$ cat src/rtl/simd_seq_pkg.sv
// simd_seq_pkg: shared state type, default geometry and lane-mask helpers for the vector sequencer
package simd_seq_pkg;

    typedef enum logic [1:0] {IDLE, EXEC, MEMWAIT} seq_state_t;

    localparam int VEC_LANES_DEF      = 16;
    localparam int LANES_PER_BEAT_DEF = 4;
    // Widest lane count beat_mask can describe; callers slice off their VEC_LANES
    localparam int MAX_LANES          = 256;

    function automatic int nbeats(input int vec_lanes, input int lanes_per_beat);
        return vec_lanes / lanes_per_beat;
    endfunction

    function automatic logic [MAX_LANES-1:0] beat_mask(input int idx, input int lanes_per_beat);
        logic [MAX_LANES-1:0] m;
        for (int i = 0; i < MAX_LANES; i++)
            m[i] = (i >= idx * lanes_per_beat) && (i < (idx + 1) * lanes_per_beat);
        return m;
    endfunction

endpackage

$ cat src/rtl/simd_beat_counter.sv
// simd_beat_counter: beat index for the in-flight vector op, wrapping to 0 only when the final beat completes
module simd_beat_counter #(
    parameter int NBEATS = 4,
    parameter int IW     = (NBEATS > 1) ? $clog2(NBEATS) : 1
) (
    input  logic          clk,
    input  logic          rst,
    input  logic          load,
    input  logic          advance,
    output logic [IW-1:0] idx,
    output logic          last
);

    logic [IW-1:0] idx_q, idx_d;

    assign last = idx_q == IW'(NBEATS - 1);
    assign idx  = idx_q;

    // A completed beat steps the index (wrapping after the last); load restarts at beat 0
    always_comb idx_d = advance ? (last ? '0 : idx_q + 1'b1) : (load ? '0 : idx_q);

    // Index register, cleared asynchronously so an abandoned op restarts cleanly
    always_ff @(posedge clk or posedge rst)
        if (rst) idx_q <= '0;
        else     idx_q <= idx_d;

endmodule

$ cat src/rtl/simd_vec_sequencer.sv
// simd_vec_sequencer: steps vector ops through lane-group beats and stalls decode while they run
// Optional stall-cycle counter built when SIMD_SEQ_PERF_CNT_EN is defined
module simd_vec_sequencer
    import simd_seq_pkg::*;
#(
    parameter int VEC_LANES      = VEC_LANES_DEF,
    parameter int LANES_PER_BEAT = LANES_PER_BEAT_DEF,
    parameter int NBEATS         = nbeats(VEC_LANES, LANES_PER_BEAT),
    parameter int IW             = (NBEATS > 1) ? $clog2(NBEATS) : 1
) (
    input  logic                 clk,
    input  logic                 rst,
    input  logic                 op_valid,
    input  logic                 alu_sel,
    input  logic [2:0]           alu_control,
    input  logic                 reg_write,
    input  logic                 mem_write,
    input  logic                 mem_to_reg,
    input  logic                 mem_ack,
    output logic                 stuck,
    output logic                 mem_req,
    output logic                 mem_we,
    output logic                 beat_valid,
    output logic [IW-1:0]        beat_idx,
    output logic [VEC_LANES-1:0] lane_en,
    output logic [2:0]           alu_ctrl_q,
    output logic                 wb_en,
    output logic                 op_done,
    output logic [31:0]          stall_cycles
);

    seq_state_t           state_q, state_d;
    logic [2:0]           ctrl_q;
    logic                 rw_q, st_q, op_done_q;
    logic                 accept, active, mem_op, cur_st, cur_rw, done_beat, last;
    logic [MAX_LANES-1:0] mask_full;
    logic                 unused_mask;

    // Reset gates acceptance so every output is low while rst is held
    assign accept = !rst && state_q == IDLE && op_valid && alu_sel;

    simd_beat_counter #(.NBEATS(NBEATS), .IW(IW)) u_cnt (
        .clk     (clk),
        .rst     (rst),
        .load    (accept),
        .advance (beat_valid),
        .idx     (beat_idx),
        .last    (last)
    );

    assign mask_full   = beat_mask(int'(beat_idx), LANES_PER_BEAT);
    assign unused_mask = ^mask_full[MAX_LANES-1:VEC_LANES];

    // Next state and beat/memory outputs; acceptance-cycle values come straight from the inputs
    always_comb begin
        state_d    = state_q;
        active     = accept || state_q != IDLE;
        mem_op     = accept ? (mem_write || mem_to_reg) : state_q == MEMWAIT;
        cur_st     = accept ? mem_write : st_q;
        cur_rw     = accept ? reg_write : rw_q;
        alu_ctrl_q = accept ? alu_control : ctrl_q;
        mem_req    = active && mem_op;
        mem_we     = mem_req && cur_st;
        beat_valid = active && (!mem_op || mem_ack);
        done_beat  = beat_valid && last;
        stuck      = active && !done_beat;
        wb_en      = beat_valid && cur_rw && !cur_st;
        lane_en    = beat_valid ? mask_full[VEC_LANES-1:0] : '0;
        if (accept && !done_beat)
            state_d = mem_op ? MEMWAIT : EXEC;
        else if (state_q != IDLE && done_beat)
            state_d = IDLE;
    end

    // State, op attributes latched at acceptance, and the completion pulse
    always_ff @(posedge clk or posedge rst)
        if (rst) begin
            state_q   <= IDLE;
            ctrl_q    <= '0;
            rw_q      <= 1'b0;
            st_q      <= 1'b0;
            op_done_q <= 1'b0;
        end else begin
            state_q   <= state_d;
            op_done_q <= done_beat;
            if (accept) begin
                ctrl_q <= alu_control;
                rw_q   <= reg_write;
                st_q   <= mem_write;
            end
        end

    assign op_done = op_done_q;

`ifdef SIMD_SEQ_PERF_CNT_EN
    logic [31:0] stall_q;

    // Saturating count of stalled cycles
    always_ff @(posedge clk or posedge rst)
        if (rst) stall_q <= '0;
        else     stall_q <= stall_q + 32'(stuck && stall_q != '1);

    assign stall_cycles = stall_q;
`else
    assign stall_cycles = '0;
`endif

endmodule

$ cat config.mk
export PLATFORM = ihp-sg13g2
export DESIGN_NAME = simd_vec_sequencer
export DESIGN_NICKNAME = d
export VERILOG_FILES = /design/src/rtl/simd_seq_pkg.sv /design/src/rtl/simd_beat_counter.sv /design/src/rtl/simd_vec_sequencer.sv
export SDC_FILE = /design/constraint.sdc
export NUM_CORES = 1
export LEC_CHECK = 0
export BUFFER_PORTS_ARGS = -buffer_cell sg13g2_buf_2
export CORE_UTILIZATION = 25
export CTS_BUF_LIST = sg13g2_buf_4 sg13g2_buf_8 sg13g2_buf_16
export CTS_CLUSTER_SIZE = 6
export DETAILED_ROUTE_END_ITERATION = 12
export SKIP_CTS_REPAIR_TIMING = 1
export SLEW_MARGIN = 20
export SYNTH_ARGS = -nofsm -noshare
export SYNTH_HDL_FRONTEND = slang
export SYNTH_SLANG_ARGS = --single-unit
$ cat constraint.sdc
create_clock -name clk -period 1.2 [get_ports clk]
set_input_delay 0.3 -clock clk [delete_from_list [all_inputs] [get_ports clk]]
set_output_delay 0.3 -clock clk [all_outputs]
set_load 0.03 [all_outputs]
# Yosys cells after proc, flatten, opt, wreduce, memory -nomap -nowiden
# Cells that the tools add are included.
# word_totals
ff_bits	10
inputBits	11
output_inout_bits	59
word_cells	92
# classes
add_sub_neg	2
magnitude_cmp	32
n_eq_ne	2
muxes	11
reduce_logical	39
# op_table
cell	n
$lt A5 B32 Y1 const A	8
$lt A4 B32 Y1 const A	4
$lt A3 B32 Y1 const A	2
$ge A4 B4 Y1 const A	8
$lt A1 B32 Y1 const A	1
$lt A2 B32 Y1 const A	1
$logic_and A1 B1 Y1	28
$ge A3 B4 Y1 const A	4
$mux W16	1
$mux W2	6
$ge A1 B4 Y1 const A	2
$ge A2 B4 Y1 const A	2
$reduce_bool A2 Y1	3
$eq A2 B2 Y1 const B	2
$logic_not A1 Y1	4
$add A2 B1 Y3 const B	1
$logic_or A1 B1 Y1	3
$mux W1	3
$mux W3	1
$add A2 B1 Y2 const B	1
$logic_not A2 Y1	1

# Logic depth before layout (Yosys ltp)
# Gate-level depths: netlist of run 1.
# depth
ltp_word	12
mapped_depth	6
ltp_nobuf	6

# By module
# Synthesis of run 1 repeated with hierarchy kept, for this count alone.
# hier_totals
cells_unflattened	105
area_unflattened_um2	1338.9
# by_module_without_submodules
module	n_inst	cells_per_inst	area_each_um2
simd_vec_sequencer	1	95	1153.8
simd_beat_counter	1	10	185.1

# Worst setup path before layout of run 1
# OpenSTA, ideal clock, no wires.
# synth_timing
kind	input -> output
start	input port rst
end	output port lane_en[1]
arrival_ns	1.295
t_required_ns	0.900
path_slack_ns	-0.395
cell_stages	5
path_buffers	1
cell_sequence	nand3b_1 -> nand2_2 -> nand2_2 -> nor3_1 -> buf_1
# synth_via
elab_chain_cells	9
elab_cells_between_ends	10
classes_between	mux (2); reduce/logical (8)
# synth_rtl
item	line_no	source
start, declared	simd_vec_sequencer.sv:12	input logic rst,
$logic_not A1 Y1 (no source line) *	-	
$logic_and A1 B1 Y1 * (3 in a row)	simd_vec_sequencer.sv:40	assign accept = !rst && state_q == IDLE && op_valid && alu_sel;
$mux W1	simd_vec_sequencer.sv:58	mem_op = accept ? (mem_write || mem_to_reg) : state_q == MEMWAIT;
$logic_not A1 Y1	simd_vec_sequencer.sv:64	beat_valid = active && (!mem_op || mem_ack);
$logic_or A1 B1 Y1	simd_vec_sequencer.sv:64	
$logic_and A1 B1 Y1 *	simd_vec_sequencer.sv:64	
$mux W16 *	simd_vec_sequencer.sv:68	lane_en = beat_valid ? mask_full[VEC_LANES-1:0] : '0;
end, declared	simd_vec_sequencer.sv:25	output logic [VEC_LANES-1:0] lane_en,
# Mark *: on every way between the ends. The rest lies on a longest branch, timed or not.

# Worst setup path in the final report of run 1
# layout_timing
start	input port rst
end	output port lane_en[15]
# The elaborated chain is that of the path after synthesis.

==> qor.yml, run 1 <==
fillerInstances: 340
setup_ws_ns: -0.167
synth-seq-area-share_pct: 36.5
initial_utilization_pct: 25.6
skew_ns: 0.00219
dp_slack_ns: -0.183
core_um2: 5240
cap_violations: 0
use_metal3_pct: 6.89
num_vias: 695
fin_crit_ns: 1.37
postSynthCellCount: 105
p_int_mw: 1.35
htree_levels: 1
status: "finished with violations"
drt_iter0_drc: 43
combPwrFrac_pct: 59.1
drv_fanout: 0
vias_per_cell: 4.34
avgRoutedWirePerCell_um: 22.9
power_density_nw_per_um2: 1040
finalHoldViolCount: 0
multiInputGateArea_um2: 504
violations: "negative setup slack"
max_freq_mhz: 732
critical_path.max_fanout: 5
rsz0062_at_grt: "true"
yosysWarnings: 1
pin_count: 70
io_buffers: 37
setup.worst_path.start_class: "input port"
grtUsageTotal_pct: 4.15
final_common_cell: "tielo"
min_path_type: "reg -> reg"
drt-total-wl_um: 3660
p_sw_share_pct: 38.5
fp.dieH_um: 108
numCtsBuffers: 3
relSlewSlack_pct: 89.7
setup_viol: 22
ant_nets: 0
p_leak_nw: 213
tightest_slew_ns: 0.257
n_tap_cell: 0
final_cells: 160
ir_worst_vdd_mv: 3.40
drc_errors: 0
cts_tree: "built"
arrival_ns: 1.07
path_clk_slew_ns: 0.04
dp_cells: 148
num_antenna_cells: 0
top_usage_layer: "Metal2"
gp_congestion: 0.559
syn_avg_cell_area_um2: 12.8
critical_path.startpoint: "rst"
grt_pass1_wl_um: 5410
clockBufferDepth: 2
die_width_um: 108
fin_crit_sh_pct: 114
grt_max_degree: 9
fp-row-count: 19
seq_power_share_pct: 33.6
final_cell_mix: "32 x tielo, 25 x buf_1, 22 x buf_2, 11 x buf_4, 11 x buf_8"
grt_overflow: 0
clock_power_share_pct: 7.4
regArea_um2: 494
min_from: "rw_q$_DFF_PP0_"
syn_area_um2: 1340
slew_violations: 0
crit_required_ns: 0.90
drive_gt1_share_pct: 39.4
drt_pass1_iterations: 4
nNetsFinal: 173
insertion_delay_ns: 0.16
antenna_found_initial: 0
synth_cell_types: 23
die_area_um2: 11700
endpoint_kind: "primary output"
clk_root_buffer_cell: "buf_4"
r2r_start: "state_q[1]$_DFFE_PP0P_"
gr-usage-metal2_pct: 10.1
cts_sinks: 10
p_sw_uw: 841
syn2layout_area_growth_pct: 56.6
synth.ff_latch_count: 10
hpwl_um: 3060
fin_util_pct: 40.1
path_class: "in -> out"
first_global_vias: 787
use_metal4_pct: 0
## critical path, cell delays in order
cell	delay [ns]
buf_16	0.06
nand3b_1	0.11
buf_1	0.10
nand2_2	0.04
nand2_2	0.11
buf_1	0.11
nor2_2	0.07
buf_8	0.09
buf_8	0.08
## sequential cells by signal, summed over array words and instances, names as in the netlist
signal     cells
st_q           1
state_q        2
u_cnt.idx      2
op_done        1
rw_q           1
ctrl_q         3
## power by group through the flow
stage	clock network, mW	logic (mW)	registers [mW]
2_1_floorplan	0	0.775	0.759
3_3_place_gp	0	1.01	0.732
3_5_place_dp	0	1.03	0.735
4_1_cts	0.167	1.04	0.730
6_report	0.161	1.29	0.734
5_1_grt	0.181	1.39	0.748
## layer usage
layer / vias to the layer above / wire length [um] / part of all wire, %
Metal1: 380 / - / -
Metal2: 307 / 1900 / 52
Metal3: 8 / 1740 / 47
Metal4: 0 / 24 / 0.66
Metal5: - / 0 / 0
## through the flow
step	hold WS [ns]	area (um2)	total power [mW]	setup TNS [ns]
after floorplan	0.297	1670	1.53	-1.91
after global placement	0.307	1730	1.75	-2.34
after detailed placement	0.310	1730	1.77	-3.08
after CTS	0.324	1770	1.93	-3.37
after global routing	0.341	2100	2.32	-4.39
final	0.319	2100	2.19	-2.87
## cell families after synthesis
group | after synthesis | synth area share [%]
AND/OR/NAND/NOR | 28 | 19.5
flip-flops | 10 | 36.5
buffers and inverters | 50 | 28.1
AO/OA/AOI/OAI | 11 | 8.64
multiplexers | 5 | 6.76
other | 1 | 0.541
## synth_stat cells, drive strengths merged
cell | count | share of area [%]
buf | 46 | 26
nor2b | 3 | 2.3
and2 | 2 | 1.4
tielo | 1 | 0.54
inv | 4 | 2.0
mux2 | 5 | 6.8
dfrbpq | 10 | 36
a21oi | 2 | 1.4
o21ai | 4 | 2.7
and3 | 2 | 1.9
nand3b | 2 | 1.9
nor2 | 9 | 4.9
nor3 | 2 | 1.4
a221oi | 1 | 1.1
a22oi | 2 | 1.6
nand2 | 5 | 3.5
or3 | 1 | 0.95
a21o | 2 | 1.9
nand2b | 2 | 1.4
## layout make-up
class                      instances  share of cell area [%]
clock buffer                       3                    2.07
inverter                           4                    1.29
multi-input combinational         44                    24.0
sequential                        10                    23.5
tie                               32                    11.0
timing repair buffer              67                    38.1
## final timing paths
path,to,slack (ns),cells past startpoint
min in group asynchronous,ctrl_q[1]$_DFF_PP0_,0.50,4
setup / recovery,lane_en[15],-0.17,9
hold reg to reg,rw_q$_DFF_PP0_,0.32,1
hold / removal,rw_q$_DFF_PP0_,0.32,1
setup reg to reg,op_done$_DFF_PP0_,0.28,6
max in group asynchronous,op_done$_DFF_PP0_,0.38,5
Note: power is estimated with default switching activity, not from simulation.
==> run 2, diff against run 1 <==
ABC_AREA = 1   (was unset)
clock period = 1.36 ns   (was 1.2 ns; I/O delays follow)
==> qor.yml, run 2 <==
initial_utilization_pct: 26.3
n_tap_cell: 0
relSlewSlack_pct: 93.4
die_width_um: 106
cap_violations: 0
ant_nets: 0
wl_metal3_um: 1520
drv_fanout: 0
setup_viol: 23
wl_metal2_um: 1960
synth.ff_latch_count: 10
dp_cells: 141
synth-seq-area-share_pct: 38.5
core_um2: 4830
first_global_vias: 635
avgRoutedWirePerCell_um: 22.9
pin_count: 70
regMostFlops: "ctrl_q"
rrSetupSlack_ns: 0.27
power_density_nw_per_um2: 1060
hpwl_um: 2900
largest_reg_flops: 3
vias_per_cell: 3.98
io_buffers: 37
finalHoldViolCount: 0
setup.worst_path.start_class: "input port"
numCtsBuffers: 3
dr_wl_metal4_um: 0
syn_area_um2: 1270
tightest_slew_ns: 0.164
endpoint_kind: "primary output"
num_antenna_cells: 0
max_freq_mhz: 684
rsz0062_at_grt: "true"
synth_area_leader_cell: "dfrbpq_1"
slew_violations: 0
drc_errors: 0
fin_crit_sh_pct: 107
final_common_cell: "tielo"
min_from: "st_q$_DFF_PP0_"
insertion_delay_ns: 0.16
grt_max_degree: 7
ir_worst_vdd_mv: 6.83
r2r_start: "state_q[1]$_DFFE_PP0P_"
drt_iter0_drc: 48
final_cells: 152
final_cell_mix: "32 x tielo, 20 x buf_1, 17 x buf_2, 14 x buf_4, 11 x buf_8"
clk_root_buffer_cell: "buf_4"
path_class: "in -> out"
cts_tree: "built"
synth_cell_types: 21
crit_required_ns: 1.02
fp-row-count: 18
path_clk_slew_ns: 0.04
synth_top_area_share_pct: 38.5
arrival_ns: 1.12
dp_slack_ns: -0.175
clockBufferDepth: 2
syn2layout_area_growth_pct: 62.8
grt_pass1_wl_um: 4640
drive_gt1_share_pct: 44.1
drt-total-wl_um: 3480
syn_avg_cell_area_um2: 12.5
drt_pass1_iterations: 4
setup_ws_ns: -0.101
ys.flop_type: "dfrbpq_1"
yosysWarnings: 1
num_vias: 605
gp_congestion: 0.547
antenna_found_initial: 0
nNetsFinal: 165
fin_crit_ns: 1.46
fillerInstances: 311
violations: "negative setup slack"
status: "finished with violations"
htree_levels: 1
p_leak_nw: 190
critical_path.startpoint: "rst"
min_path_type: "reg -> reg"
postSynthCellCount: 102
yosysMostFrequentCell: "buf_1"
die_area_um2: 11300
cts_sinks: 10
netlist_top_cells_area: "dfrbpq_1 39%, buf_1 26%, mux2_2 4.7%, inv_1 4.3%, nand3_1 3.6%"
skew_ns: 0.000185
fp.dieH_um: 106
critical_path.max_fanout: 5
grt_overflow: 0
ys_top_cells_by_count: "45 x buf_1, 10 x dfrbpq_1, 10 x inv_1"
grtUsageTotal_pct: 3.99
-- run 2: critical path, cell delays in order --
cell     delay (ns)
buf_16         0.06
inv_16         0.02
nor2b_2        0.09
nand3_1        0.07
nand2_2        0.08
nand2_2        0.05
nand2_2        0.05
nor3_2         0.16
buf_8          0.13
buf_8          0.08
-- run 2: final timing paths --
path                                            endpoint  depth (start not counted)
max in group asynchronous            ctrl_q[2]$_DFF_PP0_                          4
worst min register to register            st_q$_DFF_PP0_                          2
worst max register to register    state_q[1]$_DFFE_PP0P_                         10
min in group asynchronous       u_cnt.idx[1]$_DFFE_PP0P_                          3
worst min-delay path                      st_q$_DFF_PP0_                          2
worst max-delay path                         lane_en[14]                         10
-- run 2: kinds of logic after synthesis --
| group | count (synthesis) | synth area share [%] |
|---|---|---|
| multiplexers | 4 | 6.13 |
| buffers and inverters | 57 | 31.4 |
| AND/OR/NAND/NOR | 25 | 19.0 |
| other | 1 | 0.571 |
| AO/OA/AOI/OAI | 5 | 4.42 |
| flip-flops | 10 | 38.5 |
-- run 2: metrics by stage --
step	hold slack, ns	util [%]	instance area (um2)	TNS (ns)	power [mW]
final	0.310	42.8	2070	-1.71	2.19
after CTS	0.305	35.4	1710	-3.36	1.85
after detailed placement	0.293	34.5	1670	-3.12	1.70
after floorplan	0.278	-	1630	-2.38	1.49
after global placement	0.293	34.5	1670	-2.51	1.69
after global routing	0.313	42.8	2070	-3.20	2.32
-- run 2: cell type report --
class | instances | area (um2) | area share (%)
flip-flops and latches | 10 | 490 | 23.7
inverters | 12 | 102 | 4.91
clock buffers | 3 | 43.5 | 2.10
repair buffers | 61 | 809 | 39.1
tie cells | 32 | 232 | 11.2
multi-input cells | 34 | 394 | 19.0
-- run 2: where the power goes --
| part | internal [mW] | switching [mW] |
|---|---|---|
| clock network | 0.0808 | 0.0608 |
| registers | 0.588 | 0.0512 |
| logic | 0.661 | 0.749 |
| total | 1.33 | 0.861 |
-- run 2: routing by layer --
layer	track usage, %	share of wire (%)	vias up
Metal1	-	-	348
Metal2	9.86	56	257
Metal3	6.50	44	0
Metal4	0	0	0
Metal5	0	0	-
==> run 3, diff against run 2 <==
clock period = 1.8 ns   (was 1.36 ns; I/O delays follow)
==> qor.yml, run 3 (same netlist as run 2, synthesis figures left out) <==
crit_required_ns: 1.35
totalPowerFinal_mw: 1.35
grt_overflow: 0
fp-row-count: 18
drt-total-wl_um: 3220
max_freq_mhz: 583
num_vias: 550
slew_violations: 0
num_antenna_cells: 0
core_um2: 4830
largest_reg_flops: 3
fin_crit_sh_pct: 95.4
endpoint_kind: "primary output"
drv_fanout: 0
power_density_nw_per_um2: 826
htree_levels: 1
syn2layout_area_growth_pct: 28.1
fp.dieH_um: 106
dr_wl_metal4_um: 40
grtUsageTotal_pct: 3.98
fin_crit_ns: 1.72
finalHoldViolCount: 0
io_buffers: 37
vias_per_cell: 4.17
gp_congestion: 0.548
clk_root_buffer_cell: "buf_4"
pin_count: 70
cts_sinks: 10
cts_tree: "built"
critical_path.max_fanout: 6
hpwl_um: 2930
final_cells: 132
grt_max_degree: 9
path_class: "in -> out"
dp_cells: 128
min_path_type: "reg -> reg"
drt_pass1_iterations: 4
nNetsFinal: 145
setup_tns_ns: 0
clockBufferDepth: 2
rsz0062_at_grt: "false"
ir_worst_vdd_mv: 2.59
status: "completed"
drive_gt1_share_pct: 44.7
final_common_cell: "buf_2"
arrival_ns: 1.27
setup_viol: 0
initial_utilization_pct: 26.3
regMostFlops: "ctrl_q"
drt_iter0_drc: 32
insertion_delay_ns: 0.17
path_clk_slew_ns: 0.04
skew_ns: 0.00156
wl_metal3_um: 1240
drc_errors: 0
setup.worst_path.start_class: "input port"
holdWs_ns: 0.315
first_global_vias: 592
p_leak_nw: 208
fin_util_pct: 33.7
avgRoutedWirePerCell_um: 24.4
numCtsBuffers: 3
die_area_um2: 11300
wl_metal2_um: 1940
antenna_found_initial: 0
relSlewSlack_pct: 91.6
tightest_slew_ns: 0.211
final_cell_mix: "36 x buf_2, 32 x tielo, 10 x dfrbpq_1, 9 x inv_1, 6 x nand2_2"
die_width_um: 106
n_tap_cell: 0
cap_violations: 0
grt_pass1_wl_um: 4550
ant_nets: 0
==> run 3: cell types whose count changed in the layout (fill, tap and decap cells not counted), moves of 2 or more <==
cell,before,now
buf_2,17,36
buf_1,20,4
buf_4,14,3
buf_8,11,1
buf_16,2,0
inv_1,7,9
inv_2,4,2
==> run 3: path summary, 6_finish.rpt <==
kind                                        start  cells past startpoint  slack (ns)                       end
setup / recovery                              rst                     10        0.08                     stuck
hold / removal                     st_q$_DFF_PP0_                      2        0.31            st_q$_DFF_PP0_
setup reg to reg           state_q[0]$_DFFE_PP0P_                      9        0.67    state_q[1]$_DFFE_PP0P_
hold reg to reg                    st_q$_DFF_PP0_                      2        0.31            st_q$_DFF_PP0_
max in group asynchronous                     rst                      3        1.05  u_cnt.idx[1]$_DFFE_PP0P_
min in group asynchronous                     rst                      2        0.48    state_q[0]$_DFFE_PP0P_
==> run 3: layout make-up <==
type / instances / area [um2]
fill: 324 / 3200
sequential: 10 / 490
multi-input combinational: 34 / 386
clock buffer: 3 / 43.5
inverter: 12 / 98.0
tie: 32 / 232
timing repair buffer: 41 / 379
==> run 3: power by group <==
group	total, mW	internal [mW]	switching (mW)
sequential	0.487	0.444	0.0427
combinational	0.751	0.246	0.505
clock	0.107	0.0610	0.0454
==> run 3: routing by layer <==
layer	part of all wire [%]	up-vias	global-route usage, %
Metal2	60	232	11.5
Metal3	38	11	5.24
Metal4	1.2	0	0
Metal1	-	307	-
Metal5	0	-	0
==> run 3: metrics by stage <==
stage	area, um2	setup slack, ns
after global placement	1560	0.0747
after floorplan	1570	-0.0540
final	1630	0.0835
after detailed placement	1560	0.0313
after global routing	1630	0.00682
after CTS	1600	0.0290
==> run 3: critical path, stage by stage <==
cell and delay [ns]:
buf_8 0.06, inv_16 0.03, nor2b_2 0.09, nand3_1 0.07, nand2_2 0.09, nand2_2 0.05
nand2_2 0.05, nor3_2 0.19, nor2_1 0.07, buf_2 0.12
